$ cat src/rtl/frame_mon_pkg.sv
// -----------------------------------------------------------------------------
// frame_mon_pkg
// Shared types and constants for the frame difference monitor.
//   mon_state_t  : alarm FSM state encoding (OK, PEND, ALARM, CLR)
//   AVG_MIN_RST  : cleared value of the running minimum (largest 8-bit value)
//   AVG_MAX_RST  : cleared value of the running maximum (smallest 8-bit value)
//   RUN_W        : width of the alarm run counter
//   umin8/umax8  : unsigned 8-bit min/max helpers
// -----------------------------------------------------------------------------
package frame_mon_pkg;

   typedef enum logic [1:0] {
      ST_OK    = 2'd0,
      ST_PEND  = 2'd1,
      ST_ALARM = 2'd2,
      ST_CLR   = 2'd3
   } mon_state_t;

   localparam logic [7:0] AVG_MIN_RST = 8'hFF;
   localparam logic [7:0] AVG_MAX_RST = 8'h00;
   localparam int         RUN_W       = 4;

   function automatic logic [7:0] umin8(input logic [7:0] a, input logic [7:0] b);
      return (a < b) ? a : b;
   endfunction

   function automatic logic [7:0] umax8(input logic [7:0] a, input logic [7:0] b);
      return (a > b) ? a : b;
   endfunction

endpackage

$ cat src/rtl/mon_alarm_fsm.sv
// -----------------------------------------------------------------------------
// mon_alarm_fsm
// Debounced alarm: trips after N_TRIP consecutive above-threshold frames and
// releases after N_CLEAR consecutive below-threshold frames. State only moves
// on frame events.
// Ports:
//   clk         in  : clock
//   rst         in  : synchronous active-high reset
//   frame_event in  : one-cycle frame event strobe
//   above       in  : frame difference is at or above the threshold
//   alarm       out : registered alarm level (ALARM or CLR)
//   alarm_rise  out : registered one-cycle pulse on entry to ALARM from OK/PEND
// -----------------------------------------------------------------------------
module mon_alarm_fsm
   import frame_mon_pkg::*;
#(
   parameter int N_TRIP  = 3,
   parameter int N_CLEAR = 2
) (
   input  logic clk,
   input  logic rst,
   input  logic frame_event,
   input  logic above,
   output logic alarm,
   output logic alarm_rise
);

   localparam logic [RUN_W-1:0] TRIP_N  = RUN_W'(N_TRIP);
   localparam logic [RUN_W-1:0] CLEAR_N = RUN_W'(N_CLEAR);

   mon_state_t       r_state;
   logic [RUN_W-1:0] r_run;
   logic             r_alarm;
   logic             r_alarm_rise;

   mon_state_t       w_state_nxt;
   logic [RUN_W-1:0] w_run_nxt;
   logic [RUN_W-1:0] w_run_inc;
   logic             w_alarm_nxt;
   logic             w_rise_nxt;

   assign w_run_inc = r_run + 4'd1;

   // State register, run counter and registered outputs
   always_ff @(posedge clk) begin
      if (rst) begin
         r_state      <= ST_OK;
         r_run        <= 4'd0;
         r_alarm      <= 1'b0;
         r_alarm_rise <= 1'b0;
      end else begin
         r_state      <= w_state_nxt;
         r_run        <= w_run_nxt;
         r_alarm      <= w_alarm_nxt;
         r_alarm_rise <= w_rise_nxt;
      end
   end

   // Next-state and run-counter logic, evaluated only on frame events
   always_comb begin
      w_state_nxt = r_state;
      w_run_nxt   = r_run;
      if (frame_event) begin
         case (r_state)
            ST_OK: begin
               if (above) begin
                  if (TRIP_N == 4'd1) begin
                     w_state_nxt = ST_ALARM;
                     w_run_nxt   = 4'd0;
                  end else begin
                     w_state_nxt = ST_PEND;
                     w_run_nxt   = 4'd1;
                  end
               end else begin
                  w_state_nxt = ST_OK;
                  w_run_nxt   = r_run;
               end
            end
            ST_PEND: begin
               if (above) begin
                  if (w_run_inc == TRIP_N) begin
                     w_state_nxt = ST_ALARM;
                     w_run_nxt   = 4'd0;
                  end else begin
                     w_state_nxt = ST_PEND;
                     w_run_nxt   = w_run_inc;
                  end
               end else begin
                  w_state_nxt = ST_OK;
                  w_run_nxt   = 4'd0;
               end
            end
            ST_ALARM: begin
               if (above) begin
                  w_state_nxt = ST_ALARM;
                  w_run_nxt   = r_run;
               end else if (CLEAR_N == 4'd1) begin
                  w_state_nxt = ST_OK;
                  w_run_nxt   = 4'd0;
               end else begin
                  w_state_nxt = ST_CLR;
                  w_run_nxt   = 4'd1;
               end
            end
            ST_CLR: begin
               if (above) begin
                  w_state_nxt = ST_ALARM;
                  w_run_nxt   = 4'd0;
               end else if (w_run_inc == CLEAR_N) begin
                  w_state_nxt = ST_OK;
                  w_run_nxt   = 4'd0;
               end else begin
                  w_state_nxt = ST_CLR;
                  w_run_nxt   = w_run_inc;
               end
            end
            default: begin
               w_state_nxt = ST_OK;
               w_run_nxt   = 4'd0;
            end
         endcase
      end else begin
         w_state_nxt = r_state;
         w_run_nxt   = r_run;
      end
   end

   // Output decode from the next state so the outputs can be registered
   always_comb begin
      w_alarm_nxt = 1'b0;
      w_rise_nxt  = 1'b0;
      if ((w_state_nxt == ST_ALARM) || (w_state_nxt == ST_CLR)) begin
         w_alarm_nxt = 1'b1;
      end else begin
         w_alarm_nxt = 1'b0;
      end
      // CLR->ALARM re-entry is not a new alarm, so only OK/PEND origins pulse
      if (frame_event && (w_state_nxt == ST_ALARM) &&
          ((r_state == ST_OK) || (r_state == ST_PEND))) begin
         w_rise_nxt = 1'b1;
      end else begin
         w_rise_nxt = 1'b0;
      end
   end

   assign alarm      = r_alarm;
   assign alarm_rise = r_alarm_rise;

endmodule

$ cat src/rtl/frame_diff_monitor.sv
// -----------------------------------------------------------------------------
// frame_diff_monitor
// Captures the averager result on every completed frame (rising edge of done)
// and keeps running statistics plus a debounced difference alarm.
// Ports:
//   clk        in  : clock
//   rst        in  : synchronous active-high reset
//   done       in  : averager done level; its rising edge marks a frame
//   avg_in     in  : 8-bit frame average
//   diff_in    in  : 8-bit frame absolute difference
//   clr_stats  in  : synchronous clear of statistics only
//   stat_valid out : one-cycle pulse after statistics were updated
//   frame_cnt  out : saturating frame counter
//   avg_min    out : minimum average seen
//   avg_max    out : maximum average seen
//   diff_peak  out : maximum difference seen
//   alarm      out : alarm level
//   alarm_rise out : one-cycle pulse on alarm assertion
// -----------------------------------------------------------------------------
module frame_diff_monitor
   import frame_mon_pkg::*;
#(
   parameter logic [7:0] THRESH  = 8'd16,
   parameter int         N_TRIP  = 3,
   parameter int         N_CLEAR = 2,
   parameter int         CNT_W   = 16
) (
   input  logic             clk,
   input  logic             rst,
   input  logic             done,
   input  logic [7:0]       avg_in,
   input  logic [7:0]       diff_in,
   input  logic             clr_stats,
   output logic             stat_valid,
   output logic [CNT_W-1:0] frame_cnt,
   output logic [7:0]       avg_min,
   output logic [7:0]       avg_max,
   output logic [7:0]       diff_peak,
   output logic             alarm,
   output logic             alarm_rise
);

   localparam logic [CNT_W-1:0] CNT_ONE = {{(CNT_W-1){1'b0}}, 1'b1};
   localparam logic [CNT_W-1:0] CNT_MAX = {CNT_W{1'b1}};

   logic             r_done_q;
   logic             r_stat_valid;
   logic [CNT_W-1:0] r_frame_cnt;
   logic [7:0]       r_avg_min;
   logic [7:0]       r_avg_max;
   logic [7:0]       r_diff_peak;

   logic             w_event;
   logic             w_above;
   logic [CNT_W-1:0] w_cnt_base;
   logic [7:0]       w_min_base;
   logic [7:0]       w_max_base;
   logic [7:0]       w_peak_base;
   logic [CNT_W-1:0] w_cnt_nxt;
   logic [7:0]       w_min_nxt;
   logic [7:0]       w_max_nxt;
   logic [7:0]       w_peak_nxt;

   // done_q resets high so a done level already present at reset is not a frame
   assign w_event = done & ~r_done_q;
   assign w_above = (diff_in >= THRESH);

   // Clear is applied first so a coincident event lands on the cleared values
   always_comb begin
      w_cnt_base  = r_frame_cnt;
      w_min_base  = r_avg_min;
      w_max_base  = r_avg_max;
      w_peak_base = r_diff_peak;
      if (clr_stats) begin
         w_cnt_base  = {CNT_W{1'b0}};
         w_min_base  = AVG_MIN_RST;
         w_max_base  = AVG_MAX_RST;
         w_peak_base = 8'h00;
      end else begin
         w_cnt_base  = r_frame_cnt;
         w_min_base  = r_avg_min;
         w_max_base  = r_avg_max;
         w_peak_base = r_diff_peak;
      end
   end

   // Fold the sampled frame into the statistics on an event
   always_comb begin
      w_cnt_nxt  = w_cnt_base;
      w_min_nxt  = w_min_base;
      w_max_nxt  = w_max_base;
      w_peak_nxt = w_peak_base;
      if (w_event) begin
         if (w_cnt_base == CNT_MAX) begin
            w_cnt_nxt = w_cnt_base;
         end else begin
            w_cnt_nxt = w_cnt_base + CNT_ONE;
         end
         w_min_nxt  = umin8(w_min_base, avg_in);
         w_max_nxt  = umax8(w_max_base, avg_in);
         w_peak_nxt = umax8(w_peak_base, diff_in);
      end else begin
         w_cnt_nxt  = w_cnt_base;
         w_min_nxt  = w_min_base;
         w_max_nxt  = w_max_base;
         w_peak_nxt = w_peak_base;
      end
   end

   // Edge-detect and statistics registers
   always_ff @(posedge clk) begin
      if (rst) begin
         r_done_q     <= 1'b1;
         r_stat_valid <= 1'b0;
         r_frame_cnt  <= {CNT_W{1'b0}};
         r_avg_min    <= AVG_MIN_RST;
         r_avg_max    <= AVG_MAX_RST;
         r_diff_peak  <= 8'h00;
      end else begin
         r_done_q     <= done;
         r_stat_valid <= w_event;
         r_frame_cnt  <= w_cnt_nxt;
         r_avg_min    <= w_min_nxt;
         r_avg_max    <= w_max_nxt;
         r_diff_peak  <= w_peak_nxt;
      end
   end

   mon_alarm_fsm #(
      .N_TRIP  (N_TRIP),
      .N_CLEAR (N_CLEAR)
   ) u_alarm_fsm (
      .clk         (clk),
      .rst         (rst),
      .frame_event (w_event),
      .above       (w_above),
      .alarm       (alarm),
      .alarm_rise  (alarm_rise)
   );

   assign stat_valid = r_stat_valid;
   assign frame_cnt  = r_frame_cnt;
   assign avg_min    = r_avg_min;
   assign avg_max    = r_avg_max;
   assign diff_peak  = r_diff_peak;

endmodule

$ cat config.mk
export PLATFORM = ihp-sg13g2
export DESIGN_NAME = frame_diff_monitor
export DESIGN_NICKNAME = d
export VERILOG_FILES = /design/src/rtl/frame_mon_pkg.sv /design/src/rtl/mon_alarm_fsm.sv /design/src/rtl/frame_diff_monitor.sv
export SDC_FILE = /design/constraint.sdc
export NUM_CORES = 1
export LEC_CHECK = 0
export BUFFER_PORTS_ARGS = -buffer_cell sg13g2_buf_1
export CAP_MARGIN = 20
export CORE_ASPECT_RATIO = 2
export CORE_UTILIZATION = 45
export CTS_CLUSTER_DIAMETER = 40
export DETAILED_ROUTE_END_ITERATION = 6
export PLACE_DENSITY = 0.76
export SLEW_MARGIN = 0
export SYNTH_ARGS = -nofsm -noshare
export SYNTH_HDL_FRONTEND = slang
export SYNTH_SLANG_ARGS = --single-unit
$ cat constraint.sdc
create_clock -name clk -period 1.23 [get_ports clk]
set_input_delay 0.3075 -clock clk [delete_from_list [all_inputs] [get_ports clk]]
set_output_delay 0.3075 -clock clk [all_outputs]
set_load 0.01 [all_outputs]
==> results.md, run 1 <==
* WL Metal3 at 4960 um
* RSZ-0062 raised after global routing: true
* Place WS at -295 ps
* Vias in the first global route at 3,577
* Core area at 13,300 um2
* Routed length per instance at 21.8 um
* Synth cell types at 36
* Initial antenna violation count at 0
* Hold Path Class: register to register
* WL Metal4 at 931 um
* WL final at 14,500 um
* CP max-delay cell: a221oi_1
* Fillers at 711
* Leakage at 357 nW
* Crit path max fanout at 6
* Main flop type after synthesis: dfrbpq_1
* Clk pin slew, worst setup/hold paths at 30 ps
* Largest net degree at the start of global routing at 9
* Max-fanout violation count at 0
* Hold Path Sink: frame_cnt[15]$_SDFF_PP0_
* Worst setup margin at -55.0 ps
* Hold path depth at 2
* Crit-path max cell delay at 220 ps
* Max Clk Rate at 778 MHz
* Setup crit start kind: input port
* Final antenna-violating net count at 0
* Clock latency at the later pin of the worst-skew pair at 170 ps
* End of the worst register-to-register path: diff_peak[3]$_SDFF_PP0_
* Biggest area consumer among synthesized cells: dfrbpq_1
* Worst Setup SP: diff_in[7]
* Iteration-0 DRC Markers at 329
* Drt first pass iters at 5
* Worst r2r path cells at 8
* Register bit total from synthesis at 49
* Top-area cell type share of the netlist area at 39.1%
* Pwr dens at 422 nW/um2
* Die W at 118 um
* Post-DP HPWL at 11,700 um
* Sequential fraction of the synthesis area at 39.1%
* Number of I/O port buffers at 62
* Total GRT Usage at 8.56%
* Via Count at 3,844
* Final min period at 1290 ps
* CTS Buffer Depth at 2
* Worst reg2reg setup slack at -30 ps
* Worst-case clock skew at 1.80 ps
* Worst-path cell chain: buf_16 > nand2b_2 > a221oi_1 > nand4_1 > buf_1 > a21oi_2 > buf_8 > nor4_2 > or3_1
* Die Ht at 200 um
* Die footprint at 23,500 um2
* Worst-Margin Slew at 239 ps
* Tapcells at 0
* Power Total at 3.51 mW
* Kind of critical path: input port to register
* Syn_area_per_cell at 14.1 um2
* Area Growth Syn to Fin at 35.5%
* Synth Warn # at 1
* Pins Over Slew Limit at 0
* Placed Cells at 635
* Synth top area cells: dfrbpq_1 39%, a21oi_1 5.2%, a221oi_1 4.7%, o21ai_1 4.7%, nand2_1 4.6%
* Final Non-Filler Cells at 665
* Most common cell in the netlist: dfrbpq_1
* Failing checks: negative setup slack
* Drt drc at 0
* Fin nets at 680
* Commonest cells in the netlist: 49 x dfrbpq_1, 39 x nand2_1, 35 x a21oi_1
* Status: finished, violations left
* Rows at 43
* Global route overflow at 0
* Gpl congestion at 0.501
* Initial Util at 46.0%
* Clock Sink Count at 49
* Post-Syn Area at 6140 um2
* Num CTS Buffers at 9
* H-tree levels at 3
* Required @ worst endpoint at 1290 ps
* Bufs and invs on worst path at 3
* Slew margin rel. at 90.5%
* Io pins at 63
* First-pass GRT wire length at 22,800 um
* Setup-failing EPs final at 7
* Fraction of layout cells with a size suffix above 1 at 12.3%
* Arrival @ worst endpoint at 1340 ps
* CP Capture Type: register
* CTS tree: done
* Final Hold Fails at 0
* Maximum vdd drop at 0.00618 V
* # diodes at 0
* CTS root buf: buf_8
* R2R Path Start: diff_peak[6]$_SDFF_PP0_
* DRT Metal2 WL at 8580 um
* Ratio of final minimum period to clock period at 104%
* CP top delay family: simple AND/OR/NAND/NOR gates
* Max-cap violations at 0
* Min-delay src: frame_cnt[15]$_SDFF_PP0_
* Synth Instances at 435
* Vias per cell at 5.78
==> placed cells by master, fill, tap and decap left out, drive strengths merged, types with 3 or more instances in the layout <==
cell type	Yosys	final
nor2	23	23
nand2b	13	13
a21oi	37	37
o21ai	32	32
mux2	4	4
a221oi	20	20
or3	8	8
inv	30	37
nand3	20	20
nor3	22	22
a21o	10	10
nor4	16	16
nand2	39	39
tiehi	1	49
a22oi	9	9
nor2b	26	26
and2	11	11
nand3b	3	3
or2	7	7
xnor2	12	12
buf	30	205
dfrbpq	49	49
nand4	8	8
==> layer usage <==
metal	part of all wire, %	GRT usage (%)
Metal2	59	26.2
Metal3	34	10.1
Metal4	6.4	0.286
Metal5	0.035	0
==> final cells by class <==
| cell class | count | area [um2] | share of cell area, % |
|---|---|---|---|
| clock buffer | 9 | 212 | 2.55 |
| timing repair buffer | 196 | 1690 | 20.4 |
| inverter | 30 | 167 | 2.01 |
| clock inverter | 7 | 38.1 | 0.458 |
| multi-input combinational | 325 | 3440 | 41.4 |
| tie | 49 | 356 | 4.28 |
| sequential | 49 | 2410 | 28.9 |
==> registers in the layout, indices dropped and copies added, names as in the netlist <==
signal / count
avg_max: 8
avg_min: 8
diff_peak: 8
frame_cnt: 16
r_done_q: 1
stat_valid: 1
u_alarm_fsm.alarm: 1
u_alarm_fsm.alarm_rise: 1
u_alarm_fsm.r_run: 4
u_alarm_fsm.r_state: 1
==> stage by stage <==
| stage | hold WS, ps | utilization, % | area (um2) | TNS [ps] |
|---|---|---|---|---|
| 6_report | 321 | 62.3 | 8320 | -311 |
| 2_1_floorplan | 302 | - | 6500 | -739 |
| 5_1_grt | 353 | 62.3 | 8320 | -1000 |
| 3_3_place_gp | 303 | 57.1 | 7620 | -7070 |
| 4_1_cts | 326 | 60.3 | 8040 | -184 |
| 3_5_place_dp | 314 | 57.1 | 7620 | -8580 |
==> power breakdown <==
group          switching (mW)  total [mW]  internal [mW]
combinational           0.206       0.353          0.147
clock                   0.421       0.977          0.556
sequential             0.0186        2.18           2.16
total                   0.646        3.51           2.87
==> worst max-delay path by stage <==
stage	endpoint	slack, ps	depth (start not counted)
2_1_floorplan	diff_peak[6]$_SDFF_PP0_	-70	8
3_3_place_gp	diff_peak[4]$_SDFF_PP0_	-210	8
3_5_place_dp	diff_peak[3]$_SDFF_PP0_	-290	8
4_1_cts	diff_peak[5]$_SDFF_PP0_	-60	7
5_1_grt	diff_peak[3]$_SDFF_PP0_	-120	7
6_report	diff_peak[3]$_SDFF_PP0_	-60	9
==> repair_timing <==
item	4_1_cts	5_1_grt
gates resized for setup	17	35
pin swaps	17	14
hold buffers	0	0
setup endpoints to repair	32	35
setup buffers	4	10
==> worst reg2reg max path: stages (launching register included) <==
cell	delay, ps
dfrbpq_2	190
nor2b_2	90
a221oi_1	210
nand4_1	160
buf_1	110
a21oi_2	90
buf_8	110
nor4_2	40
or3_1	150
==> cells by family after synthesis <==
kind of cell | count (synthesis) | synth area share, %
AO/OA/AOI/OAI | 108 | 18.8
buffers and inverters | 60 | 7.77
multiplexers | 4 | 1.18
other | 1 | 0.118
AND/OR/NAND/NOR | 201 | 30.2
flip-flops | 49 | 39.1
XOR/XNOR | 12 | 2.84
No activity file was read; power rests on OpenSTA's default activity.
==> inputs of run 2 (changes only) <==
==> constraint.sdc (replaced) <==
create_clock -name clk -period 1.23 [get_ports clk]
set_input_delay 0.3075 -clock clk [delete_from_list [all_inputs] [get_ports clk]]
set_output_delay 0.3075 -clock clk [all_outputs]
set_load 0.05 [all_outputs]
==> run 2 against run 1 <==
The flow still finishes with violations (negative setup slack). Worst hold slack improved by 14 ps. Critical endpoint is now diff_peak[6]$_SDFF_PP0_. Cell area increased by 2.2%. Clock skew up 3.6 ps. Power increased by 2.4%. Critical path type unchanged. Register-to-register slack got worse by 80 ps. Fmax fell by 5.5%. Worst setup slack worse by 75 ps. Sequential power barely moved. Flip-flop and latch count did not move.
==> results.md, run 2 (synthesis gave the netlist of run 1 again) <==
* Io pins at 63 (unchanged)
* Leakage at 346 nW (-3.1%)
* CTS tree: done
* Worst-path cell chain: buf_1 > nor2b_2 > a221oi_1 > buf_1 > a21o_1 > a21oi_2 > buf_1 > a221oi_1 > or3_1
* Die W at 118 um (unchanged)
* Initial Util at 46.0% (unchanged)
* Pwr dens at 423 nW/um2 (+0.16%)
* Most common cell after layout, fill and taps aside: buf_1
* Area after DPL at 7610 um2 (-0.12%)
* Kind of critical path: input port to register
* Max-cap violations at 0 (unchanged)
* CP max-delay cell: a221oi_1
* CP top delay family: compound AO/OA/AOI/OAI gates
* Worst setup margin at -130 ps (-75.2 ps)
* CTS root buf: buf_8
* Crit-path max cell delay at 220 ps (about the same)
* Max-fanout violation count at 0 (unchanged)
* Routed length per instance at 22.1 um (+1.5%)
* # diodes at 0 (unchanged)
* Failing checks: negative setup slack
* Num CTS Buffers at 9 (unchanged)
* Largest net degree at the start of global routing at 9 (unchanged)
* Post-DP HPWL at 11,300 um (-3.5%)
* Setup crit start kind: input port
* Required @ worst endpoint at 1290 ps (about the same)
* Crit path max fanout at 7 (+1)
* Via Count at 3,928 (+2.2%)
* Die Ht at 200 um (unchanged)
* WL Metal3 at 5250 um (+5.8%)
* Place WS at -333 ps (-38.3 ps)
* Core area at 13,300 um2 (unchanged)
* Clock Sink Count at 49 (unchanged)
* Clock latency at the later pin of the worst-skew pair at 180 ps (about the same)
* Fin area at 8500 um2 (+2.2%)
* Most frequent cells in the layout: 166 x buf_1, 49 x tiehi, 37 x nand2_1, 34 x inv_1, 32 x o21ai_1
* Global route overflow at 0 (unchanged)
* RSZ-0062 raised after global routing: true
* Number of I/O port buffers at 62 (unchanged)
* Status: finished, violations left
* Worst r2r path cells at 8 (unchanged)
* Arrival @ worst endpoint at 1420 ps (+80 ps)
* CTS Buffer Depth at 2 (unchanged)
* Slew margin rel. at 89.0% (-1.5 points)
* Hold Path Class: register to register
* Fraction of layout cells with a size suffix above 1 at 16.9% (+4.5 points)
* CP Depth at 9 (unchanged)
* Fillers at 716 (+0.70%)
* Rows at 43 (unchanged)
* Clk pin slew, worst setup/hold paths at 30 ps (about the same)
* Ratio of final minimum period to clock period at 111% (+6.1 points)
* Die footprint at 23,500 um2 (unchanged)
* Maximum vdd drop at 0.00485 V (-21%)
* Hold WS at 335 ps (+14.2 ps)
* WL Metal4 at 688 um (-26%)
* DRT Metal2 WL at 9010 um (+4.9%)
* Drt first pass iters at 4 (-1)
* Final min period at 1360 ps (+75.2 ps)
* Iteration-0 DRC Markers at 330 (+0.30%)
* WL final at 14,900 um (+3.2%)
* Drt drc at 0 (unchanged)
* Initial antenna violation count at 0 (unchanged)
* Gpl congestion at 0.501 (about the same)
* Fin nets at 691 (+1.6%)
* Vias per cell at 5.81 (+0.52%)
* Final Hold Fails at 0 (unchanged)
* Vias in the first global route at 3,587 (+0.28%)
* CP Capture Type: register
* Setup-failing EPs final at 9 (+2)
* Bufs and invs on worst path at 3 (unchanged)
* Final antenna-violating net count at 0 (unchanged)
* Hold buffers post-CTS at 0 (unchanged)
* Worst-Margin Slew at 276 ps (+37.0 ps)
* Pins Over Slew Limit at 0 (unchanged)
* Max Clk Rate at 735 MHz (-5.5%)
* First-pass GRT wire length at 22,900 um (+0.16%)
* Hold path depth at 2 (unchanged)
* Worst-case clock skew at 5.39 ps (+3.59 ps)
* Area Growth Syn to Fin at 38.5%
* Total GRT Usage at 8.68% (+0.12 points)
* Most frequent CP cell: buf_1
* H-tree levels at 3 (unchanged)
* Tapcells at 0 (unchanged)
* Max reg flops at 16 (unchanged)
==> run 2: cell count changes in the layout (fill, tap and decap cells not counted), moves of 2 or more <==
| cell | delta |
|---|---|
| a21oi_1 | -2 |
| dfrbpq_1 | -15 |
| buf_4 | +4 |
| a21oi_2 | +2 |
| nor2_1 | -2 |
| buf_8 | +3 |
| dfrbpq_2 | +15 |
| nor2_2 | +2 |
| buf_2 | +5 |
==> run 2: area by class of cell <==
class	count	area, um2	area share [%]
clock buffers	9	212	2.50
clock inverters	7	38.1	0.448
inverters	30	172	2.03
multi-input cells	325	3470	40.8
flip-flops and latches	49	2430	28.6
tie cells	49	356	4.18
repair buffers	207	1820	21.4
==> run 2: worst paths after layout <==
kind	endpoint	startpoint	slack, ps
max	diff_peak[6]$_SDFF_PP0_	diff_in[6]	-130
min	avg_min[0]$_SDFF_PP1_	avg_min[0]$_SDFF_PP1_	340
max reg2reg	diff_peak[6]$_SDFF_PP0_	diff_peak[6]$_SDFF_PP0_	-110
min reg2reg	avg_min[0]$_SDFF_PP1_	avg_min[0]$_SDFF_PP1_	340
==> run 2: metal layers <==
metal | global-route usage (%) | part of all wire [%]
Metal5 | 0 | 0
Metal4 | 0.0204 | 4.6
Metal3 | 10.4 | 35
Metal2 | 26.5 | 60
==> run 2: timing repair <==
action / in CTS / in global routing
gates cloned: 0 / 0
setup buffers: 18 / 19
resized for setup: 26 / 44
pin swaps: 23 / 41
setup endpoints to repair: 27 / 38
==> run 2: where the power goes <==
group	switching, mW	internal, mW
logic	0.246	0.166
registers	0.0206	2.17
clock network	0.441	0.556
==> run 2: through the flow <==
step                      utilization [%]  std cells  power [mW]  setup TNS [ps]
after floorplan                         -        483        2.43            -754
after global placement               57.0        628        2.56           -7640
after detailed placement             57.0        628        2.57           -8920
after CTS                            61.3        661        3.57            -550
after global routing                 63.7        676        3.71           -1820
final                                63.7        676        3.60            -740
==> run 2: worst register-to-register path: stages, from the launching register on <==
cell and delay, ps:
dfrbpq_2 180, nor2b_2 90, a221oi_1 220, buf_1 130, a21o_1 140, a21oi_2 130
buf_1 100, a221oi_1 130, or3_1 110
==> inputs of run 3 (changes only) <==
==> constraint.sdc (replaced) <==
create_clock -name clk -period 1.23 [get_ports clk]
set_input_delay 0.246 -clock clk [delete_from_list [all_inputs] [get_ports clk]]
set_output_delay 0.246 -clock clk [all_outputs]
set_load 0.05 [all_outputs]
==> run 3 against run 2 <==
Combinational power is 8.0% lower. Cell area shrank 3.9%. Count of clock-buffer cells in the layout did not move. Clock skew down 2.9 ps. Global-route usage shrank 0.30 points. Highest routed layer unchanged. Critical path type is now register to register. The flow still finishes with violations (negative setup slack). Worst setup slack improved by 58 ps. Via count shrank 1.9%. Clock power down 1%. Power shrank 1.2%.
==> results.md, run 3 (synthesis gave the netlist of run 1 again) <==
* Status: finished, violations left
* Drt first pass iters at 4 (unchanged)
* Via Count at 3,852 (-1.9%)
* Required @ worst endpoint at 1290 ps (about the same)
* Area Growth Syn to Fin at 33.1%
* Gpl congestion at 0.489 (-2.3%)
* Most common cell after layout, fill and taps aside: buf_1
* Hold WS at 316 ps (-19.8 ps)
* Max-cap violations at 0 (unchanged)
* Fin area at 8170 um2 (-3.9%)
* Largest net degree at the start of global routing at 9 (unchanged)
* Final Hold Fails at 0 (unchanged)
* Place WS at -274 ps (+58.8 ps)
* Power Total at 3.55 mW (-1.2%)
* Initial antenna violation count at 0 (unchanged)
* # diodes at 0 (unchanged)
* Drt drc at 0 (unchanged)
* Worst-Margin Slew at 264 ps (-12.6 ps)
* Final TNS setup at -326 ps (+414 ps)
* CTS root buf: buf_8
* Worst setup margin at -72.2 ps (+58.0 ps)
* Die Ht at 200 um (unchanged)
* Core area at 13,300 um2 (unchanged)
* Final min period at 1300 ps (-58.0 ps)
* Ratio of final minimum period to clock period at 106% (-4.7 points)
* Placed Cells at 632 (+0.64%)
* Util after Layout at 61.3% (-2.5 points)
* Vias per cell at 5.81 (about the same)
* Tapcells at 0 (unchanged)
* Routed length per instance at 21.8 um (-1.4%)
* Rows at 43 (unchanged)
* Setup crit start kind: register
* Maximum vdd drop at 0.00352 V (-27%)
* Setup-failing EPs final at 10 (+1)
* Final antenna-violating net count at 0 (unchanged)
* Iteration-0 DRC Markers at 318 (-3.6%)
* Fin nets at 678 (-1.9%)
* Clk pin slew, worst setup/hold paths at 30 ps (about the same)
* Leakage at 356 nW (+2.8%)
* CTS Buffer Depth at 2 (unchanged)
* Hold buffers post-CTS at 0 (unchanged)
* Vias in the first global route at 3,476 (-3.1%)
* CP Capture Type: register
* Die W at 118 um (unchanged)
* Fraction of layout cells with a size suffix above 1 at 13.4% (-3.4 points)
* Crit path max fanout at 7 (unchanged)
* Hold Path Class: input port to register
* Max reg flops at 16 (unchanged)
* Clock latency at the later pin of the worst-skew pair at 180 ps (about the same)
* Final Non-Filler Cells at 663 (-1.9%)
* Global route overflow at 0 (unchanged)
* RSZ-0062 raised after global routing: true
* Pins Over Slew Limit at 0 (unchanged)
* Initial Util at 46.0% (unchanged)
* Post-DP HPWL at 11,400 um (+1.1%)
* Arrival @ worst endpoint at 1360 ps (-60 ps)
* Max-fanout violation count at 0 (unchanged)
* H-tree levels at 3 (unchanged)
* Total GRT Usage at 8.38% (-0.30 points)
* CTS tree: done
* Slew margin rel. at 89.5% (+0.50 points)
* Max Clk Rate at 768 MHz (+4.5%)
* Area after DPL at 7630 um2 (+0.26%)
* First-pass GRT wire length at 22,100 um (-3.5%)
* Num CTS Buffers at 9 (unchanged)
* Kind of critical path: register to register
* Number of I/O port buffers at 62 (unchanged)
* Worst-case clock skew at 2.48 ps (-2.91 ps)
* Most frequent cells in the layout: 167 x buf_1, 49 x tiehi, 39 x nand2_1, 35 x inv_1, 32 x o21ai_1
* Clock Sink Count at 49 (unchanged)
* WL final at 14,400 um (-3.3%)
* Die footprint at 23,500 um2 (unchanged)
* Pwr dens at 435 nW/um2 (+2.8%)
* Io pins at 63 (unchanged)
* Failing checks: negative setup slack
-- run 3: cell type report --
| cell class | count | area [um2] |
|---|---|---|
| fill | 761 | 5170 |
| clock buffer | 9 | 212 |
| inverter | 30 | 178 |
| multi-input combinational | 325 | 3390 |
| tie | 49 | 356 |
| sequential | 49 | 2440 |
| clock inverter | 7 | 38.1 |
| timing repair buffer | 194 | 1560 |
-- run 3: worst max-delay path: stages (launching register included) --
cell	delay [ps]
dfrbpq_2	190
nor2b_1	80
a221oi_1	160
nand4_1	210
a21o_2	220
a221oi_1	200
or3_1	120
-- run 3: path summary, 6_finish.rpt --
check	from	end	slack, ps	cells past startpoint
max	diff_peak[6]$_SDFF_PP0_	diff_peak[1]$_SDFF_PP0_	-70	6
min	avg_in[3]	avg_max[3]$_SDFF_PP0_	320	4
min reg2reg	frame_cnt[15]$_SDFF_PP0_	frame_cnt[15]$_SDFF_PP0_	330	2
max reg2reg	diff_peak[6]$_SDFF_PP0_	diff_peak[1]$_SDFF_PP0_	-70	6
-- run 3: timing repair --
action | 4_1_cts | 5_1_grt
endpoints found under the setup margin | 20 | 32
pin swaps | 6 | 23
setup buffers | 7 | 12
resized for setup | 10 | 30
-- run 3: routing by layer --
layer	track usage [%]	wire (um)	vias up	part of all wire, %
Metal1	-	-	1985	-
Metal2	26.1	8630	1716	60
Metal3	9.73	4980	151	34
Metal4	0	833	0	5.8
Metal5	0	0	-	0
-- run 3: power by group --
group          internal (mW)  switching [mW]
sequential              2.17          0.0213
clock                  0.556           0.429
combinational          0.138           0.240
total                   2.86           0.691
